This design was run with a modified .lib file in place of the original IHP SG13G2 PDK's. Gate delays, capacitances and power were changed (see the excerpt below), so these are not the results of the original IHP SG13G2. The PDK's .lef, .gds and wire RC files are unchanged.

File: config.mk
export PLATFORM = ihp-sg13g2
export DESIGN_NAME = mips_multicycle_ctrl
export DESIGN_NICKNAME = d
export VERILOG_FILES = /design/src/rtl/mips_multicycle_ctrl.sv
export SDC_FILE = /design/constraint.sdc
export NUM_CORES = 1
export LEC_CHECK = 0
export BUFFER_PORTS_ARGS = -buffer_cell sg13g2_buf_4
export CORE_MARGIN = 35
export CORE_UTILIZATION = 45
export DETAILED_ROUTE_END_ITERATION = 16
export GPL_TIMING_DRIVEN = 0
export LIB_FILES = /design/modified/sg13g2_stdcell_typ_1p20V_25C.lib
export PLACE_DENSITY = 0.83
export SYNTH_ARGS = -nofsm -noshare
export SYNTH_HDL_FRONTEND = slang
export SYNTH_SLANG_ARGS = --single-unit
File: constraint.sdc
create_clock -name clk_i -period 1.6 [get_ports clk_i]
set_clock_uncertainty 0.15 [all_clocks]
set_input_delay 0.4 -clock clk_i [delete_from_list [all_inputs] [get_ports clk_i]]
set_output_delay 0.4 -clock clk_i [all_outputs]
set_load 0.01 [all_outputs]
File: src/rtl/mips_multicycle_ctrl.sv
// Main control FSM for the multi-cycle MIPS datapath.
// Sequences fetch/decode/execute/memory/writeback, handshakes with a variable-latency
// memory through mem_ready_i (with optional timeout) and counts retired instructions.
// Optional feature: define MIPS_CTRL_ADDI_EN to add the addi path (states 10 and 11).
module mips_multicycle_ctrl #(
  parameter int unsigned CNT_W   = 32,
  parameter int unsigned MEM_TMO = 16
) (
  input  logic             clk_i,
  input  logic             reset_i,
  input  logic [5:0]       opcode_i,
  input  logic             zero_i,
  input  logic             mem_ready_i,
  output logic             pc_en_o,
  output logic             i_or_d_o,
  output logic             mem_read_o,
  output logic             mem_write_o,
  output logic             ir_write_o,
  output logic             reg_dst_o,
  output logic             mem_to_reg_o,
  output logic             reg_write_o,
  output logic             alu_src_a_o,
  output logic [1:0]       alu_src_b_o,
  output logic [1:0]       alu_op_o,
  output logic [1:0]       pc_source_o,
  output logic [3:0]       state_o,
  output logic             illegal_o,
  output logic             mem_tmo_o,
  output logic [CNT_W-1:0] instr_cnt_o
);

  typedef enum logic [3:0] {
    StFetch  = 4'd0,
    StDecode = 4'd1,
    StMemAdr = 4'd2,
    StMemRd  = 4'd3,
    StMemWb  = 4'd4,
    StMemWr  = 4'd5,
    StExec   = 4'd6,
    StAluWb  = 4'd7,
    StBranch = 4'd8,
    StJump   = 4'd9,
    StAddiEx = 4'd10,
    StAddiWb = 4'd11
  } state_e;

  localparam logic [5:0] OpRtype = 6'b000000;
  localparam logic [5:0] OpLw    = 6'b100011;
  localparam logic [5:0] OpSw    = 6'b101011;
  localparam logic [5:0] OpBeq   = 6'b000100;
  localparam logic [5:0] OpJ     = 6'b000010;
  localparam logic [5:0] OpAddi  = 6'b001000;

  // Wait counter only has to reach MEM_TMO-1.
  localparam int unsigned WaitW      = (MEM_TMO > 2) ? $clog2(MEM_TMO) : 1;
  localparam int unsigned TmoLastInt = (MEM_TMO == 0) ? 0 : MEM_TMO - 1;
  localparam logic [WaitW-1:0] TmoLast = WaitW'(TmoLastInt);

  state_e             state_q, state_d;
  logic [5:0]         op_q, op_d;
  logic [WaitW-1:0]   wait_q, wait_d;
  logic [CNT_W-1:0]   cnt_q, cnt_d;
  logic               mem_state, tmo_hit, retire;
  logic               pc_write, pc_write_cond;

  assign mem_state = (state_q == StFetch) || (state_q == StMemRd) || (state_q == StMemWr);
  // A same-cycle mem_ready beats the timeout.
  assign tmo_hit   = (MEM_TMO != 0) && mem_state && !mem_ready_i && (wait_q == TmoLast);

  // State, latched opcode, wait counter and retire counter.
  always_ff @(posedge clk_i) begin
    if (reset_i) begin
      state_q <= StFetch;
      op_q    <= '0;
      wait_q  <= '0;
      cnt_q   <= '0;
    end else begin
      state_q <= state_d;
      op_q    <= op_d;
      wait_q  <= wait_d;
      cnt_q   <= cnt_d;
    end
  end

  // Next state, retire decision and wait-counter update.
  always_comb begin
    state_d = state_q;
    op_d    = op_q;
    retire  = 1'b0;
    unique case (state_q)
      StFetch: begin
        if (mem_ready_i)  state_d = StDecode;
        else if (tmo_hit) state_d = StFetch;
      end
      StDecode: begin
        op_d = opcode_i;
        case (opcode_i)
          OpLw, OpSw: state_d = StMemAdr;
          OpRtype:    state_d = StExec;
          OpBeq:      state_d = StBranch;
          OpJ:        state_d = StJump;
`ifdef MIPS_CTRL_ADDI_EN
          OpAddi:     state_d = StAddiEx;
`endif
          default:    state_d = StFetch;
        endcase
      end
      StMemAdr: state_d = (op_q == OpLw) ? StMemRd : StMemWr;
      StMemRd: begin
        if (mem_ready_i)  state_d = StMemWb;
        else if (tmo_hit) state_d = StFetch;
      end
      StMemWb: begin
        state_d = StFetch;
        retire  = 1'b1;
      end
      StMemWr: begin
        if (mem_ready_i || tmo_hit) state_d = StFetch;
        retire = mem_ready_i;
      end
      StExec:   state_d = StAluWb;
      StAluWb: begin
        state_d = StFetch;
        retire  = 1'b1;
      end
      StBranch, StJump: begin
        state_d = StFetch;
        retire  = 1'b1;
      end
`ifdef MIPS_CTRL_ADDI_EN
      StAddiEx: state_d = StAddiWb;
      StAddiWb: begin
        state_d = StFetch;
        retire  = 1'b1;
      end
`endif
      default:  state_d = StFetch;
    endcase
    // Counter is zero on every entry to a memory-wait state since it clears on exit.
    wait_d = (mem_state && !mem_ready_i && !tmo_hit) ? wait_q + WaitW'(1) : '0;
    cnt_d  = retire ? cnt_q + CNT_W'(1) : cnt_q;
  end

  // Datapath controls decoded from the current state; enables squashed during reset.
  always_comb begin
    pc_write      = 1'b0;
    pc_write_cond = 1'b0;
    i_or_d_o      = 1'b0;
    mem_read_o    = 1'b0;
    mem_write_o   = 1'b0;
    ir_write_o    = 1'b0;
    reg_dst_o     = 1'b0;
    mem_to_reg_o  = 1'b0;
    reg_write_o   = 1'b0;
    alu_src_a_o   = 1'b0;
    alu_src_b_o   = 2'b00;
    alu_op_o      = 2'b00;
    pc_source_o   = 2'b00;
    illegal_o     = 1'b0;
    mem_tmo_o     = 1'b0;
    unique case (state_q)
      StFetch: begin
        mem_read_o  = 1'b1;
        alu_src_b_o = 2'b01;
        ir_write_o  = mem_ready_i;
        pc_write    = mem_ready_i;
        mem_tmo_o   = tmo_hit;
      end
      StDecode: begin
        alu_src_b_o = 2'b11;
        case (opcode_i)
          OpLw, OpSw, OpRtype, OpBeq, OpJ: illegal_o = 1'b0;
`ifdef MIPS_CTRL_ADDI_EN
          OpAddi:                          illegal_o = 1'b0;
`endif
          default:                         illegal_o = 1'b1;
        endcase
      end
      StMemAdr, StAddiEx: begin
        alu_src_a_o = 1'b1;
        alu_src_b_o = 2'b10;
      end
      StMemRd: begin
        mem_read_o = 1'b1;
        i_or_d_o   = 1'b1;
        mem_tmo_o  = tmo_hit;
      end
      StMemWb: begin
        reg_write_o  = 1'b1;
        mem_to_reg_o = 1'b1;
      end
      StMemWr: begin
        mem_write_o = !tmo_hit;
        i_or_d_o    = 1'b1;
        mem_tmo_o   = tmo_hit;
      end
      StExec: begin
        alu_src_a_o = 1'b1;
        alu_op_o    = 2'b10;
      end
      StAluWb: begin
        reg_write_o = 1'b1;
        reg_dst_o   = 1'b1;
      end
      StBranch: begin
        alu_src_a_o   = 1'b1;
        alu_op_o      = 2'b01;
        pc_write_cond = 1'b1;
        pc_source_o   = 2'b01;
      end
      StJump: begin
        pc_write    = 1'b1;
        pc_source_o = 2'b10;
      end
      StAddiWb: reg_write_o = 1'b1;
      default: ;
    endcase
    pc_en_o = pc_write | (pc_write_cond & zero_i);
    if (reset_i) begin
      pc_en_o     = 1'b0;
      mem_read_o  = 1'b0;
      mem_write_o = 1'b0;
      ir_write_o  = 1'b0;
      reg_write_o = 1'b0;
      illegal_o   = 1'b0;
      mem_tmo_o   = 1'b0;
    end
  end

  assign state_o     = state_q;
  assign instr_cnt_o = cnt_q;

endmodule

File: ihp-sg13g2_excerpts/config.mk
# From ihp-sg13g2/config.mk (excerpt)
# The design's config.mk overrides what is set with ?=.
export DONT_USE_CELLS += \
sg13g2_lgcp_1 \
sg13g2_sighold \
sg13g2_slgcp_1 \
sg13g2_dfrbp_2
export CORE_MARGIN ?= 17.5
export PLACE_DENSITY ?= 0.65
export MIN_ROUTING_LAYER    ?= Metal2
export MAX_ROUTING_LAYER    ?= Metal5
File: ihp-sg13g2_excerpts/tech.lef
# From ihp-sg13g2/lef/sg13g2_tech.lef (excerpt)
LAYER Metal1
  TYPE ROUTING ;
  DIRECTION HORIZONTAL ;
  PITCH 0.42 ;
  WIDTH 0.16 ;
END Metal1
LAYER Metal2
  TYPE ROUTING ;
  DIRECTION VERTICAL ;
  PITCH 0.48 ;
  WIDTH 0.20 ;
END Metal2
LAYER Metal3
  TYPE ROUTING ;
  DIRECTION HORIZONTAL ;
  PITCH 0.42 ;
  WIDTH 0.20 ;
END Metal3
LAYER Metal4
  TYPE ROUTING ;
  DIRECTION VERTICAL ;
  PITCH 0.48 ;
  WIDTH 0.20 ;
END Metal4
LAYER Metal5
  TYPE ROUTING ;
  DIRECTION HORIZONTAL ;
  PITCH 0.42 ;
  WIDTH 0.20 ;
END Metal5
# From ihp-sg13g2/lef/sg13g2_stdcell.lef (excerpt)
SITE CoreSite
  CLASS CORE ;
  SIZE 0.48 BY 3.78 ;
END CoreSite
File: ihp-sg13g2_excerpts/setRC.tcl
# From ihp-sg13g2/setRC.tcl (excerpt)
# Resistance in kohm and capacitance in pF, per um of wire. Final timing uses extracted values instead.
set_layer_rc -layer Metal2 -resistance 2.53519E-03 -capacitance 1.69121E-04
set_layer_rc -layer Metal3 -resistance 1.54329E-03 -capacitance 1.82832E-04
set_layer_rc -layer Metal4 -resistance 6.31424E-04 -capacitance 1.66454E-04
set_layer_rc -layer Metal5 -resistance 6.84051E-04 -capacitance 8.57431E-05
set_wire_rc -signal -resistance 2.07259E-03 -capacitance 1.73072E-04
set_wire_rc -clock -resistance 2.48603E-03 -capacitance 1.44812E-04
File: ihp-sg13g2_excerpts/modified/cells.lib
/* modified .lib (not the original values) */
/* Excerpt of the modified library that the flow read. It holds, for a selection of cell families,
   the type with the most total area after synthesis (run 1). It also covers part of the worst setup
   path after synthesis (run 1). Delay tables are given for some arcs of that path, cut to the rows
   and columns near its slews and loads. Further tables are examples, with their first few index
   points only. Everything else is left out. */
/* /design/modified/sg13g2_stdcell_typ_1p20V_25C.lib (modified) */
library (sg13g2_stdcell_typ_1p20V_25C) {
  delay_model : table_lookup;
  capacitive_load_unit (1,pf);
  leakage_power_unit : "1pW";
  time_unit : "1ns";
  voltage_unit : "1V";
  nom_voltage : 1.2;
  power_lut_template (POWER_7x7ds1) {
    variable_1 : input_transition_time;
    variable_2 : total_output_net_capacitance;
  }
  lu_table_template (TIMING_DELAY_7x7ds1) {
    variable_1 : input_net_transition;
    variable_2 : total_output_net_capacitance;
  }
  power_lut_template (passive_POWER_7x1ds1) {
    variable_1 : input_transition_time;
  }
  cell (sg13g2_a21oi_1) {
    area : 9.072;
    cell_leakage_power : 68.6862;
    pin (Y) {
      direction : "output";
      function : "!((A1*A2)+B1)";
      timing () {
        related_pin : "A1";
        timing_sense : negative_unate;
        timing_type : combinational;
        cell_rise (TIMING_DELAY_7x7ds1) {
          index_1 ("0.0186, 0.0966, 0.174");
          index_2 ("0.001, 0.0234, 0.039");
          values ( \
            "0.0525394, 0.200147, 0.300984", \
            "0.0813655, 0.236501, 0.337813", \
            "0.097145, 0.267066, 0.369667" \
          );
        }
      }
    }
    pin (A1) {
      direction : "input";
      capacitance : 0.00334545;
      rise_capacitance : 0.00331437;
      fall_capacitance : 0.00337653;
    }
    pin (A2) {
      direction : "input";
      capacitance : 0.00338493;
      rise_capacitance : 0.00343636;
      fall_capacitance : 0.00333351;
    }
    pin (B1) {
      direction : "input";
      capacitance : 0.0031949;
      rise_capacitance : 0.00327317;
      fall_capacitance : 0.00311665;
    }
  }
  cell (sg13g2_and2_1) {
    area : 9.072;
    cell_leakage_power : 77.0616;
    pin (X) {
      direction : "output";
      function : "(A*B)";
      timing () {
        related_pin : "A";
        timing_sense : positive_unate;
        timing_type : combinational;
        cell_rise (TIMING_DELAY_7x7ds1) {
          index_1 ("0.0186, 0.0966");
          index_2 ("0.001, 0.0234");
          values ( \
            "0.0662975, 0.135082", \
            "0.0984872, 0.168245" \
          );
        }
      }
    }
    pin (A) {
      direction : "input";
      capacitance : 0.00279682;
      rise_capacitance : 0.00279881;
      fall_capacitance : 0.00279481;
    }
    pin (B) {
      direction : "input";
      capacitance : 0.00278973;
      rise_capacitance : 0.00284845;
      fall_capacitance : 0.00273101;
    }
  }
  cell (sg13g2_buf_1) {
    area : 7.2576;
    pin (X) {
      direction : "output";
      function : "A";
      timing () {
        related_pin : "A";
        timing_sense : positive_unate;
        timing_type : combinational;
        cell_fall (TIMING_DELAY_7x7ds1) {
          index_1 ("0.0186, 0.0966");
          index_2 ("0.001, 0.0234, 0.039");
          values ( \
            "0.061657, 0.126232, 0.167046", \
            "0.100013, 0.166299, 0.207189" \
          );
        }
      }
    }
    pin (A) {
      direction : "input";
      capacitance : 0.00187861;
      rise_capacitance : 0.00190297;
      fall_capacitance : 0.00185426;
    }
  }
  cell (sg13g2_buf_8) {
    area : 23.5872;
    cell_leakage_power : 353.272;
    pin (X) {
      direction : "output";
      function : "A";
    }
    pin (A) {
      direction : "input";
      capacitance : 0.0071096;
      rise_capacitance : 0.00722835;
      fall_capacitance : 0.00699086;
    }
  }
  cell (sg13g2_dfrbpq_1) {
    area : 48.9888;
    cell_leakage_power : 326.73;
    pin (Q) {
      direction : "output";
      function : "IQ";
      timing () {
        related_pin : "CLK";
        timing_sense : non_unate;
        timing_type : rising_edge;
        cell_fall (TIMING_DELAY_7x7ds1) {
          index_1 ("0.0186, 0.0966");
          index_2 ("0.001, 0.0234, 0.039");
          values ( \
            "0.191313, 0.259306, 0.302226", \
            "0.237949, 0.306098, 0.349188" \
          );
        }
      }
    }
    pin (CLK) {
      direction : "input";
      capacitance : 0.00238192;
      rise_capacitance : 0.00255364;
      fall_capacitance : 0.00218159;
      internal_power () {
        rise_power (passive_POWER_7x1ds1) {
          index_1 ("0.0186, 0.0966");
          values ( \
            "0.00894791, 0.00863501" \
          );
        }
      }
    }
    pin (D) {
      direction : "input";
      capacitance : 0.00122087;
      rise_capacitance : 0.0012122;
      fall_capacitance : 0.00122956;
    }
    pin (RESET_B) {
      direction : "input";
      capacitance : 0.00437453;
      rise_capacitance : 0.00438307;
      fall_capacitance : 0.00436741;
    }
    ff (IQ,IQN) {
      clear : "RESET_B'";
      clocked_on : "CLK";
      next_state : "D";
    }
  }
  cell (sg13g2_inv_1) {
    area : 5.4432;
    cell_leakage_power : 64.8933;
    pin (Y) {
      direction : "output";
      function : "!(A)";
      timing () {
        related_pin : "A";
        timing_sense : negative_unate;
        timing_type : combinational;
        cell_rise (TIMING_DELAY_7x7ds1) {
          index_1 ("0.0186, 0.0966");
          index_2 ("0.001, 0.0234, 0.039");
          values ( \
            "0.0197421, 0.081501, 0.123012", \
            "0.0382401, 0.122284, 0.165448" \
          );
        }
      }
    }
    pin (A) {
      direction : "input";
      capacitance : 0.00252336;
      rise_capacitance : 0.0025689;
      fall_capacitance : 0.00247782;
    }
  }
  cell (sg13g2_mux2_1) {
    area : 18.144;
    cell_leakage_power : 118.243;
    pin (X) {
      direction : "output";
      function : "(!S*A0)+(S*A1)";
      timing () {
        related_pin : "A0";
        timing_sense : positive_unate;
        timing_type : combinational;
        cell_rise (TIMING_DELAY_7x7ds1) {
          index_1 ("0.0186, 0.0966");
          index_2 ("0.001, 0.0234, 0.039");
          values ( \
            "0.0863164, 0.163473, 0.211971", \
            "0.125117, 0.202637, 0.251241" \
          );
        }
      }
      internal_power () {
        related_pin : "S";
        rise_power (POWER_7x7ds1) {
          index_1 ("0.0186, 0.0966, 0.174");
          index_2 ("0.001, 0.0234, 0.039");
          values ( \
            "0.00490146, 0.00510698, 0.00512183", \
            "0.00485213, 0.00504723, 0.00507877", \
            "0.00483528, 0.00499215, 0.00502542" \
          );
        }
      }
    }
    pin (A0) {
      direction : "input";
      capacitance : 0.00236347;
      rise_capacitance : 0.00239956;
      fall_capacitance : 0.00232737;
    }
    pin (A1) {
      direction : "input";
      capacitance : 0.00245192;
      rise_capacitance : 0.00248787;
      fall_capacitance : 0.00241597;
    }
    pin (S) {
      direction : "input";
      capacitance : 0.00429276;
      rise_capacitance : 0.0043321;
      fall_capacitance : 0.00425343;
    }
  }
  cell (sg13g2_nand2_1) {
    area : 7.2576;
    cell_leakage_power : 66.6214;
    pin (Y) {
      direction : "output";
      function : "!(A*B)";
      timing () {
        related_pin : "B";
        timing_sense : negative_unate;
        timing_type : combinational;
        cell_fall (TIMING_DELAY_7x7ds1) {
          index_1 ("0.0966, 0.174, 0.3294, 0.6408");
          index_2 ("0.001, 0.0234");
          values ( \
            "0.0698424, 0.19312", \
            "0.0865463, 0.22974", \
            "0.10803, 0.289676", \
            "0.136568, 0.382935" \
          );
        }
      }
    }
    pin (A) {
      direction : "input";
      capacitance : 0.0023376;
      rise_capacitance : 0.00237139;
      fall_capacitance : 0.00230382;
    }
    pin (B) {
      direction : "input";
      capacitance : 0.00241228;
      rise_capacitance : 0.00250778;
      fall_capacitance : 0.00231676;
    }
  }
  cell (sg13g2_nor2_1) {
    area : 7.2576;
    cell_leakage_power : 80.4358;
    pin (Y) {
      direction : "output";
      function : "!(A+B)";
      internal_power () {
        related_pin : "B";
        rise_power (POWER_7x7ds1) {
          index_1 ("0.0186, 0.0966, 0.174");
          index_2 ("0.001, 0.0234, 0.039");
          values ( \
            "0.00201821, 0.00239569, 0.00239796", \
            "0.00194284, 0.00216684, 0.00219893", \
            "0.00208206, 0.00214686, 0.00216406" \
          );
        }
      }
    }
    pin (A) {
      direction : "input";
      capacitance : 0.00276702;
      rise_capacitance : 0.00274108;
      fall_capacitance : 0.00279295;
    }
    pin (B) {
      direction : "input";
      capacitance : 0.00265634;
      rise_capacitance : 0.00272342;
      fall_capacitance : 0.00258926;
    }
  }
  cell (sg13g2_nor3_1) {
    area : 9.072;
    pin (Y) {
      direction : "output";
      function : "!(A+B+C)";
      timing () {
        related_pin : "B";
        timing_sense : negative_unate;
        timing_type : combinational;
        cell_rise (TIMING_DELAY_7x7ds1) {
          index_1 ("0.0966, 0.174");
          index_2 ("0.001, 0.0234");
          values ( \
            "0.0945532, 0.292916", \
            "0.110175, 0.31863" \
          );
        }
      }
    }
    pin (A) {
      direction : "input";
      capacitance : 0.00273999;
      rise_capacitance : 0.00270282;
      fall_capacitance : 0.00277716;
    }
    pin (B) {
      direction : "input";
      capacitance : 0.00275026;
      rise_capacitance : 0.00274151;
      fall_capacitance : 0.00275901;
    }
    pin (C) {
      direction : "input";
      capacitance : 0.00263787;
      rise_capacitance : 0.00270832;
      fall_capacitance : 0.00256742;
    }
  }
  cell (sg13g2_o21ai_1) {
    area : 9.072;
    cell_leakage_power : 125.374;
    pin (Y) {
      direction : "output";
      function : "!((A1+A2)*B1)";
      timing () {
        related_pin : "A1";
        timing_sense : negative_unate;
        timing_type : combinational;
        cell_rise (TIMING_DELAY_7x7ds1) {
          index_1 ("0.0186, 0.0966");
          index_2 ("0.001, 0.0234");
          values ( \
            "0.098257, 0.328732", \
            "0.140162, 0.376367" \
          );
        }
      }
    }
    pin (A1) {
      direction : "input";
      capacitance : 0.00421444;
      rise_capacitance : 0.00433023;
      fall_capacitance : 0.00409865;
    }
    pin (A2) {
      direction : "input";
      capacitance : 0.00417575;
      rise_capacitance : 0.00440942;
      fall_capacitance : 0.00394207;
    }
    pin (B1) {
      direction : "input";
      capacitance : 0.00401204;
      rise_capacitance : 0.00412453;
      fall_capacitance : 0.00389955;
    }
  }
  cell (sg13g2_or3_1) {
    area : 12.7008;
    cell_leakage_power : 102.415;
    pin (X) {
      direction : "output";
      function : "(A+B+C)";
      timing () {
        related_pin : "A";
        timing_sense : positive_unate;
        timing_type : combinational;
        cell_rise (TIMING_DELAY_7x7ds1) {
          index_1 ("0.0186, 0.0966");
          index_2 ("0.001, 0.0234, 0.039");
          values ( \
            "0.0548729, 0.112367, 0.149521", \
            "0.0896257, 0.147455, 0.184575" \
          );
        }
      }
    }
    pin (A) {
      direction : "input";
      capacitance : 0.00300931;
      rise_capacitance : 0.00302158;
      fall_capacitance : 0.00299705;
    }
    pin (B) {
      direction : "input";
      capacitance : 0.00293205;
      rise_capacitance : 0.00297468;
      fall_capacitance : 0.00288942;
    }
    pin (C) {
      direction : "input";
      capacitance : 0.00278757;
      rise_capacitance : 0.00289929;
      fall_capacitance : 0.00267586;
    }
  }
  cell (sg13g2_tiehi) {
    area : 7.2576;
    cell_leakage_power : 33.6783;
    pin (L_HI) {
      direction : "output";
      function : "1";
    }
  }
  cell (sg13g2_xnor2_1) {
    area : 14.5152;
    cell_leakage_power : 116.86;
    pin (Y) {
      direction : "output";
      function : "!(A^B)";
      timing () {
        related_pin : "A";
        timing_sense : non_unate;
        timing_type : combinational;
        cell_rise (TIMING_DELAY_7x7ds1) {
          index_1 ("0.0186, 0.0966");
          index_2 ("0.001, 0.0234, 0.039");
          values ( \
            "0.0625555, 0.214377, 0.317799", \
            "0.0942285, 0.25137, 0.355211" \
          );
        }
      }
    }
    pin (A) {
      direction : "input";
      capacitance : 0.00500339;
      rise_capacitance : 0.00503293;
      fall_capacitance : 0.00497385;
    }
    pin (B) {
      direction : "input";
      capacitance : 0.0045286;
      rise_capacitance : 0.00454755;
      fall_capacitance : 0.00450964;
    }
  }
}
(results with the modified .lib)
== Use of the excerpt's cells after synthesis (run 1) ==
{| class="wikitable"
|+ Instances and area
! cell !! number !! total area (um^2)
|-
| dfrbpq_1 || 46 || 2253.5
|-
| mux2_1 || 20 || 362.9
|-
| nor2_1 || 47 || 341.1
|-
| nand2_1 || 28 || 203.2
|-
| a21oi_1 || 19 || 172.4
|-
| nor3_1 || 16 || 145.2
|-
| o21ai_1 || 15 || 136.1
|-
| and2_1 || 11 || 99.8
|-
| buf_8 || 4 || 94.3
|-
| buf_1 || 11 || 79.8
|-
| xnor2_1 || 5 || 72.6
|-
| inv_1 || 13 || 70.8
|-
| or3_1 || 5 || 63.5
|-
| tiehi || 1 || 7.3
|-
| types not in the excerpt (21) || 90 || 1005.1
|-
| all cells || 331 || 5107.4
|}

== Worst setup path after synthesis (run 1), arc by arc ==
Ideal clock, no wire load.

* Kind: register to output
* Clock arrival at the launching flip-flop: 0.0000 ns

{| class="wikitable"
|+ Arcs
! cell !! pins !! edges !! input transition (ns) !! load (pF) !! cell delay (ns) !! arrival at the output (ns)
|-
| dfrbpq_1 || CLK -> Q || rise -> fall || 0.0000 || 0.0185 || 0.2332 || 0.2332
|-
| buf_1 || A -> X || fall -> fall || 0.0800 || 0.0292 || 0.1731 || 0.4062
|-
| nor3_1 || B -> Y || fall -> rise || 0.1142 || 0.0182 || 0.2519 || 0.6581
|-
| nand2_1 || B -> Y || rise -> fall || 0.2604 || 0.0164 || 0.2116 || 0.8697
|-
| nor4_1 || D -> Y || fall -> rise || 0.1534 || 0.0100 || 0.2163 || 1.0860
|}

* Arrival time: 1.0860 ns
* Required time: 1.0500 ns
* Path slack: -0.0360 ns

(results with the modified .lib)
==> impl_metrics.ini, run 1 <==
[outcome]
status = finished, violations left
violations = setup timing

[global_route]
grt_use_metal4 = 0.001406
grt_pass1_vias = 2994
metal2_usage = 0.1937
gr-total-overflow = 0
grt_pass1_wl_um = 23100
antenna_found_initial = 0
grt_max_degree = 9
gr-usage-metal3 = 0.08089
grtUsageTotal = 0.06587
busiest_layer = Metal2

[finish]
regArea_um2 = 2273
utilization = 0.7567
multi_input_area_um2 = 2781
num-fill-cells = 400
layout.cells.non_filler = 535
layout-drive-gt1-share = 0.3364
synthToLayoutAreaGrowth_pct = 60.39
antenna_cells = 0
final_nets = 545

[die]
floorplan.initialDensity = 0.4718
die-area_um2 = 31160
die_x_um = 176.5
die_h_um = 176.5
core_area_um2 = 10830
num_tap_cells = 0
pin_count = 63
num_rows = 27

[hold_path]
hold_class = primary input to register
hold_depth = 3
hold_end = op_q[3]
min_from = opcode_i[3]

[worst_setup_path]
r2r_cells = 10
critical-path-top-delay-family = buffers and inverters
r2r_end = instr_cnt_o[20]
worst-r2r-setup-slack_ns = -0.25
critPathCaptureType = output pin
cp_slowest_cell = dfrbpq_2
cp_num_buf_inv = 4
cp_slowest_stage_delay_ns = 0.25
crit_chain = buf_8, buf_16, nor2b_2, and2_1, buf_1, a22oi_1, nor2_1, buf_4
startpoint_type = register
cp.arrival_ns = 1.39
crit_required_ns = 1.05
crit_fanout = 5
r2r-start = state_o[2]
worst-setup-path-type = register to output pin

[clock_tree]
cts_buffer_depth = 2
clkTransAtPathRegs_ns = 0.06
clk_latency_ns = 0.28
cts_buffers = 9
tritoncts = built
clockRootBuffer = buf_4
cts.sinks = 46
h-tree-depth = 3

[timing]
worst_slack_ns = -0.3368
fin_crit_sh = 1.211
rsz0062_at_grt = yes
period_minus_slack_ns = 1.937
worst_slew_pin_slew_ns = 0.2815
relSlewSlack = 0.8877
drv_fanout = 0
fmax_mhz = 516.3
report.final.setup_viol = 54
slew_viol_final = 0
hold_violations = 0

[logic_synthesis]
synthSimpleGateAreaFrac = 0.3297
syn_inst = 331
ys_seq_elements = 46
syn_avg_cell_area_um2 = 15.43
synth_comb_area_leader = simple AND/OR/NAND/NOR gates
synth.mux.area_fraction = 0.07105
ys_seq_area_frac = 0.4412
yosys_warnings = 1
synth_top_area_share = 0.4412
yosysTopAreaCell = dfrbpq_1
yosysUniqueCellTypes = 35
synth_xor_area_frac = 0.01989
synthFlopType = dfrbpq_1
synth_compound_gate_area_share = 0.08311
yosys-top-cells-area = dfrbpq_1 44%, mux2_1 7.1%, nor2_1 6.7%
netlist_area_um2 = 5108

[power_and_ir_drop]
powerDensity_nw_per_um2 = 229.5
vdd_drop_max_mv = 3.253
leakage_uw = 0.1512

[place]
port_buffers = 62
place_inst = 454
place_hpwl_um = 9526
place.gp.congestion = 0.4880

[drt]
drt_iter0_drc = 313
postRouteAntennaNets = 0
routed_wl_um = 18180
drtPass1Iterations = 4
dr_total_vias = 3492
drc = 0
wl_per_cell_um = 33.98
routed_via_density = 6.527

[run]
maxCapViolCount = 0
[Yosys cell counts (all sizes together) (2+ instances only)]
library cell / number
a21o: 3
a221oi: 2
dfrbpq: 46
nand3: 12
a22oi: 3
nand4: 9
nor3: 16
nor2: 47
buf: 16
xor2: 2
or3: 8
nand3b: 4
nand2: 29
inv: 13
a21oi: 20
and2: 11
nand2b: 5
or2: 2
nor2b: 24
xnor2: 5
o21ai: 15
nor4: 8
and3: 3
mux2: 20
and4: 6
[through the flow]
stage	hold slack (ns)	power (µW)	setup slack [ns]	instance area, µm²	setup TNS [ns]
floorplan	0.1816	1348	-0.008241	5441	-0.008241
global route	0.1641	1932	-0.3949	8192	-11.36
detailed placement	0.2076	1397	-0.4394	6457	-9.007
finish	0.1737	1880	-0.3368	8192	-7.874
global placement	0.2017	1388	-0.2932	6341	-3.610
CTS	0.1741	1833	-0.1767	7791	-2.673
[repair_timing]
action | CTS | global route
setup buffers | 56 | 22
endpoints found under the setup margin | 53 | 63
pin swaps | 29 | 25
hold buffers | 0 | 0
gates cloned | 0 | 0
gates resized for setup | 112 | 39
[worst min-delay path: cells and delay by family]
kind	cells	cell delay [ns]
buf+inv	1	0.07
compound gates	1	0.05
simple gates	1	0.04
[kinds of logic after synthesis]
group,count (synthesis)
simple gates,184
xor+xnor,7
compound gates,43
buf+inv,30
other cells,1
flops,46
mux,20
[state kept, by name, indices dropped and copies added, names as in the netlist]
name         cells
op_q             6
instr_cnt_o     32
state_o          4
wait_q           4
[how the worst max path moves through the flow]
stage | from | end | cells after the start
finish | state_o[2] | reg_write_o | 8
global route | state_o[2] | mem_tmo_o | 7
detailed placement | reset_i | illegal_o | 7
global placement | state_o[2] | mem_tmo_o | 7
CTS | state_o[2] | mem_tmo_o | 7
floorplan | state_o[2] | mem_tmo_o | 6
[per-layer routing]
| metal | vias to the layer above | wire, µm |
|---|---|---|
| Metal1 | 1543 | - |
| Metal2 | 1641 | 9489 |
| Metal3 | 306 | 6434 |
| Metal4 | 2 | 2250 |
| Metal5 | - | 6 |
[cell type report]
cell class | instances | share of cell area
Sequential cell | 46 | 0.2775
Clock inverter | 2 | 0.001329
Clock buffer | 9 | 0.01595
Buffer | 16 | 0.04142
Timing Repair Buffer | 149 | 0.2731
Tie cell | 46 | 0.04075
Inverter | 13 | 0.01041
Multi-Input combinational cell | 254 | 0.3395
[report_power, final]
part	internal [µW]	total (µW)	switching [µW]
registers	1260	1270	5.34
clock network	169	429	260
logic	80.9	182	101
[layout by cell type, fill, tap and decap left out, types with 5 or more instances in the layout]
master,count
and2_1,10
nand3_1,12
buf_4,60
a21oi_1,17
nor2b_1,19
o21ai_1,15
or3_1,5
buf_2,18
nand2_1,23
nor3_1,5
buf_16,13
nand4_1,9
tiehi,46
nand2_2,6
nor2_2,5
buf_8,29
xnor2_1,5
buf_1,53
mux2_1,20
dfrbpq_1,35
nor2_1,42
inv_1,13
nor2b_2,5
dfrbpq_2,11
nor4_2,7
nor3_2,11
(Power assumes the default switching activity.)
==> run 2: changes to the inputs <==
RECOVER_POWER = 100   (was not set)
(results with the modified .lib)
==> run 2 against run 1 <==
Net effect: the flow still finishes with violations (setup timing); die area is the same; global-route usage is the same; sequential cell count did not move; first-iteration DRC count shrank 8.9%; sequential power about the same; clock power hardly changed; critical path depth unchanged; non-clock buffer count did not move; critical path type unchanged.
==> impl_metrics.ini, run 2 (synthesized netlist as in run 1, its figures left out) <==
[outcome]
status = finished, violations left
violations = setup timing

[die]
core_area_um2 = 10830
num_tap_cells = 0
die-area_um2 = 31160
pin_count = 63
die_h_um = 176.5
die_x_um = 176.5
floorplan.initialDensity = 0.4718
num_rows = 27

[finish]
regArea_um2 = 2261
layout_commonest_cell = buf_1
largest_reg_flops = 32
synthToLayoutAreaGrowth_pct = 56.59
fin_area_um2 = 7998
final_nets = 545
layout-drive-gt1-share = 0.2766
final_cell_mix = 78 x buf_1, 46 x tiehi, 42 x nor2_1, 42 x dfrbpq_1, 35 x buf_4
antenna_cells = 0
num-fill-cells = 428
multi_input_area_um2 = 2781
utilization = 0.7387

[worst_setup_path]
critical-path-top-delay-family = buffers and inverters
crit_required_ns = 1.05
critPathCaptureType = output pin
cp_slowest_cell = dfrbpq_2
cp_slowest_stage_delay_ns = 0.25
crit_fanout = 5
cp_num_buf_inv = 4
startpoint_type = register
cp.arrival_ns = 1.37
crit_chain = buf_8, buf_16, nor2b_2, and2_1, buf_1, a22oi_1, nor2_1, buf_4
worst-setup-path-type = register to output pin

[drt]
routed_via_density = 6.521
wl_per_cell_um = 33.98
dr_total_vias = 3489
drt_iter0_drc = 285
drtPass1Iterations = 4
routed_wl_um = 18180
postRouteAntennaNets = 0
drc = 0

[power_and_ir_drop]
vdd_drop_max_mv = 2.999
powerDensity_nw_per_um2 = 234.9
p_total_uw = 1879
leakage_uw = 0.1534

[timing]
drv_fanout = 0
period_minus_slack_ns = 1.917
setup_tns_ns = -8.884
worst_slack_ns = -0.3172
hold_violations = 0
fmax_mhz = 521.6
report.final.setup_viol = 56
slew_viol_final = 0
relSlewSlack = 0.8838
rsz0062_at_grt = yes
worst_slew_pin_slew_ns = 0.2914
fin_crit_sh = 1.198

[clock_tree]
cts_buffer_depth = 2
clockRootBuffer = buf_4
tritoncts = built
h-tree-depth = 3
cts_hold_buf = 0
clk_latency_ns = 0.28
cts_buffers = 9
cts.sinks = 46
clkTransAtPathRegs_ns = 0.06

[hold_path]
hold_class = primary input to register

[global_route]
grt_max_degree = 9
grtUsageTotal = 0.06587
grt_pass1_wl_um = 23100
grt_pass1_vias = 2994
antenna_found_initial = 0
gr-total-overflow = 0

[run]
maxCapViolCount = 0

[place]
place.gp.congestion = 0.4880
place_ws_ns = -0.4394
place_hpwl_um = 9526
port_buffers = 62
place_area_um2 = 6457
-- run 2: report_power, final --
group / switching, µW / internal (µW)
combinational: 101 / 80.8
sequential: 5.34 / 1260
clock: 259 / 169
-- run 2: metrics by stage --
| step | hold slack (ns) | std cells |
|---|---|---|
| detailed placement | 0.2076 | 454 |
| CTS | 0.1741 | 519 |
| global placement | 0.2017 | 438 |
| floorplan | 0.1816 | 376 |
| finish | 0.1781 | 535 |
| global route | 0.1641 | 535 |
-- run 2: what timing repair did --
item                                   CTS  global route
setup buffers                           56            22
endpoints found under the hold margin    0             0
resized for setup                      112            39
setup endpoints to repair               53            63
pin swaps                               29            25
-- run 2: path summary, 6_finish.rpt --
kind	slack, ns	end	startpoint	cells after the start
hold / removal	0.18	op_q[3]	opcode_i[3]	3
hold reg to reg	0.22	op_q[3]	op_q[3]	2
setup reg to reg	-0.28	instr_cnt_o[20]	state_o[2]	10
setup / recovery	-0.32	reg_write_o	state_o[2]	8
-- run 2: final cells by class --
type                    count  area share
clock inverters             2    0.001361
flip-flops and latches     46      0.2827
repair buffers            149      0.2570
clock buffers               9     0.01633
tie cells                  46     0.04174
inverters                  13     0.01066
plain buffers              16     0.04242
multi-input cells         254      0.3478
-- run 2: per-layer routing --
layer   share of wire  wire length, µm  GRT usage
Metal2           0.51             9294     0.1937
Metal4           0.13             2364   0.001406
Metal3           0.36             6519    0.08089
Metal5              0                0          0
-- run 2: worst reg2reg max path, stage delays in order (launching register included) --
cell	delay, ns
dfrbpq_2	0.25
buf_2	0.12
buf_8	0.10
nor2b_2	0.10
nand3b_1	0.11
buf_4	0.13
buf_8	0.09
buf_1	0.11
a21o_1	0.20
o21ai_1	0.20
a21oi_1	0.16
==> run 3: changes to the inputs <==
CAP_MARGIN = 20   (was not set)
PLACE_DENSITY = 0.8   (was 0.83)
(results with the modified .lib)
==> run 3 against run 2 <==
Net effect: the run still ends with setup timing unresolved; largest power group unchanged; critical endpoint is now instr_cnt_o[19]; global-route usage is 0.22 points lower; core utilization is 2.7 points lower; critical path depth is 1 higher; highest routed layer is now Metal5; non-clock buffer count is 15 lower.
==> impl_metrics.ini, run 3 (synthesized netlist as in run 1, its figures left out) <==
[clock_tree]
cts.sinks = 46
h-tree-depth = 3
clockRootBuffer = buf_4
tritoncts = built
cts_buffers = 9
cts_hold_buf = 0
clkTransAtPathRegs_ns = 0.05
cts_buffer_depth = 2
clk_latency_ns = 0.27

[drt]
drt_iter0_drc = 328
routed_wl_um = 16260
postRouteAntennaNets = 0
wl_per_cell_um = 31.26
routed_via_density = 6.233
drc = 0
dr_total_vias = 3241
drtPass1Iterations = 4

[finish]
layout_commonest_cell = buf_1
final_cell_mix = 67 x buf_1, 46 x tiehi, 45 x buf_4
layout-drive-gt1-share = 0.2904
fin_area_um2 = 7700
largest_reg_flops = 32
antenna_cells = 0
final_nets = 530
synthToLayoutAreaGrowth_pct = 50.76

[worst_setup_path]
critPathCaptureType = register
startpoint_type = register
worst-setup-path-type = register to register
cp.arrival_ns = 1.82
crit_required_ns = 1.57
crit_fanout = 4
crit_start = state_o[2]
r2r-start = state_o[2]

[die]
die_x_um = 176.5
die-area_um2 = 31160
pin_count = 63
num_tap_cells = 0
die_h_um = 176.5
core_area_um2 = 10830
floorplan.initialDensity = 0.4718
num_rows = 27

[place]
place.gp.congestion = 0.4928
place_ws_ns = -0.4398
port_buffers = 62
place_area_um2 = 6457
place_hpwl_um = 9588

[timing]
hold_slack_ns = 0.1910
worst_slack_ns = -0.2488
slew_viol_final = 0
report.final.setup_viol = 47
worst_slew_pin_slew_ns = 0.2612
rsz0062_at_grt = yes
fmax_mhz = 540.9
drv_fanout = 0
relSlewSlack = 0.8958
hold_violations = 0
period_minus_slack_ns = 1.849
fin_crit_sh = 1.155

[hold_path]
min_from = opcode_i[3]
hold_class = primary input to register

[outcome]
violations = setup timing
status = finished, violations left

[global_route]
antenna_found_initial = 0
grt_pass1_vias = 3030
grt_max_degree = 9
grtUsageTotal = 0.06369
grt_pass1_wl_um = 22520
gr-total-overflow = 0

[power_and_ir_drop]
leakage_uw = 0.1594
p_total_uw = 1853
vdd_drop_max_mv = 3.846
powerDensity_nw_per_um2 = 240.6

[run]
maxCapViolCount = 0
run 3: cell types whose count changed in the layout (fill, tap and decap cells not counted), moves of 2 or more:
| cell | previous run | this run |
|---|---|---|
| buf_1 | 78 | 67 |
| buf_16 | 13 | 7 |
| buf_2 | 18 | 12 |
| buf_4 | 35 | 45 |
| buf_8 | 29 | 27 |
| dfrbpq_1 | 42 | 35 |
| dfrbpq_2 | 4 | 11 |
run 3: timing repair:
action / CTS / global route
pin swaps: 25 / 24
endpoints found under the hold margin: 0 / 0
resized for setup: 98 / 36
setup buffers: 53 / 20
setup endpoints to repair: 54 / 60
run 3: path summary, 6_finish.rpt:
check                          to  slack (ns)  depth (start not counted)
setup reg to reg  instr_cnt_o[19]       -0.25                          9
hold reg to reg         wait_q[0]        0.21                          1
setup / recovery  instr_cnt_o[19]       -0.25                          9
hold / removal            op_q[3]        0.19                          3
run 3: critical path, stage by stage (launching register included):
cell	delay [ns]
dfrbpq_2	0.26
buf_2	0.12
nor2b_2	0.13
nand3b_1	0.15
buf_4	0.14
buf_2	0.12
a21oi_2	0.12
buf_2	0.13
nand4_1	0.17
mux2_1	0.21
run 3: final cells by class:
class,instances,area [µm²]
fill,463,3126
multi-input combinational,254,2780
tie,46,333.8
timing repair buffer,135,1756
inverter,13,85.28
clock inverter,2,10.89
sequential,46,2273
buffer,15,330.2
clock buffer,9,130.6
run 3: routing by layer:
metal	vias up	routed length, µm	track usage
Metal1	1512	-	-
Metal2	1504	8847	0.1823
Metal3	221	5865	0.08112
Metal4	4	1520	0.002672
Metal5	-	23	0
run 3: power by group:
| part | total [µW] | internal (µW) | switching [µW] |
|---|---|---|---|
| Clock | 417 | 169 | 248 |
| Combinational | 166 | 72.9 | 92.8 |
| Sequential | 1270 | 1270 | 4.55 |
run 3: through the flow:
stage,cells,util,setup TNS (ns)
finish,520,0.7112,-5.406
global route,520,0.7112,-9.184
CTS,514,0.7034,-2.332
detailed placement,454,0.5964,-9.869
global placement,438,0.5857,-3.521
floorplan,376,-,-0.008241
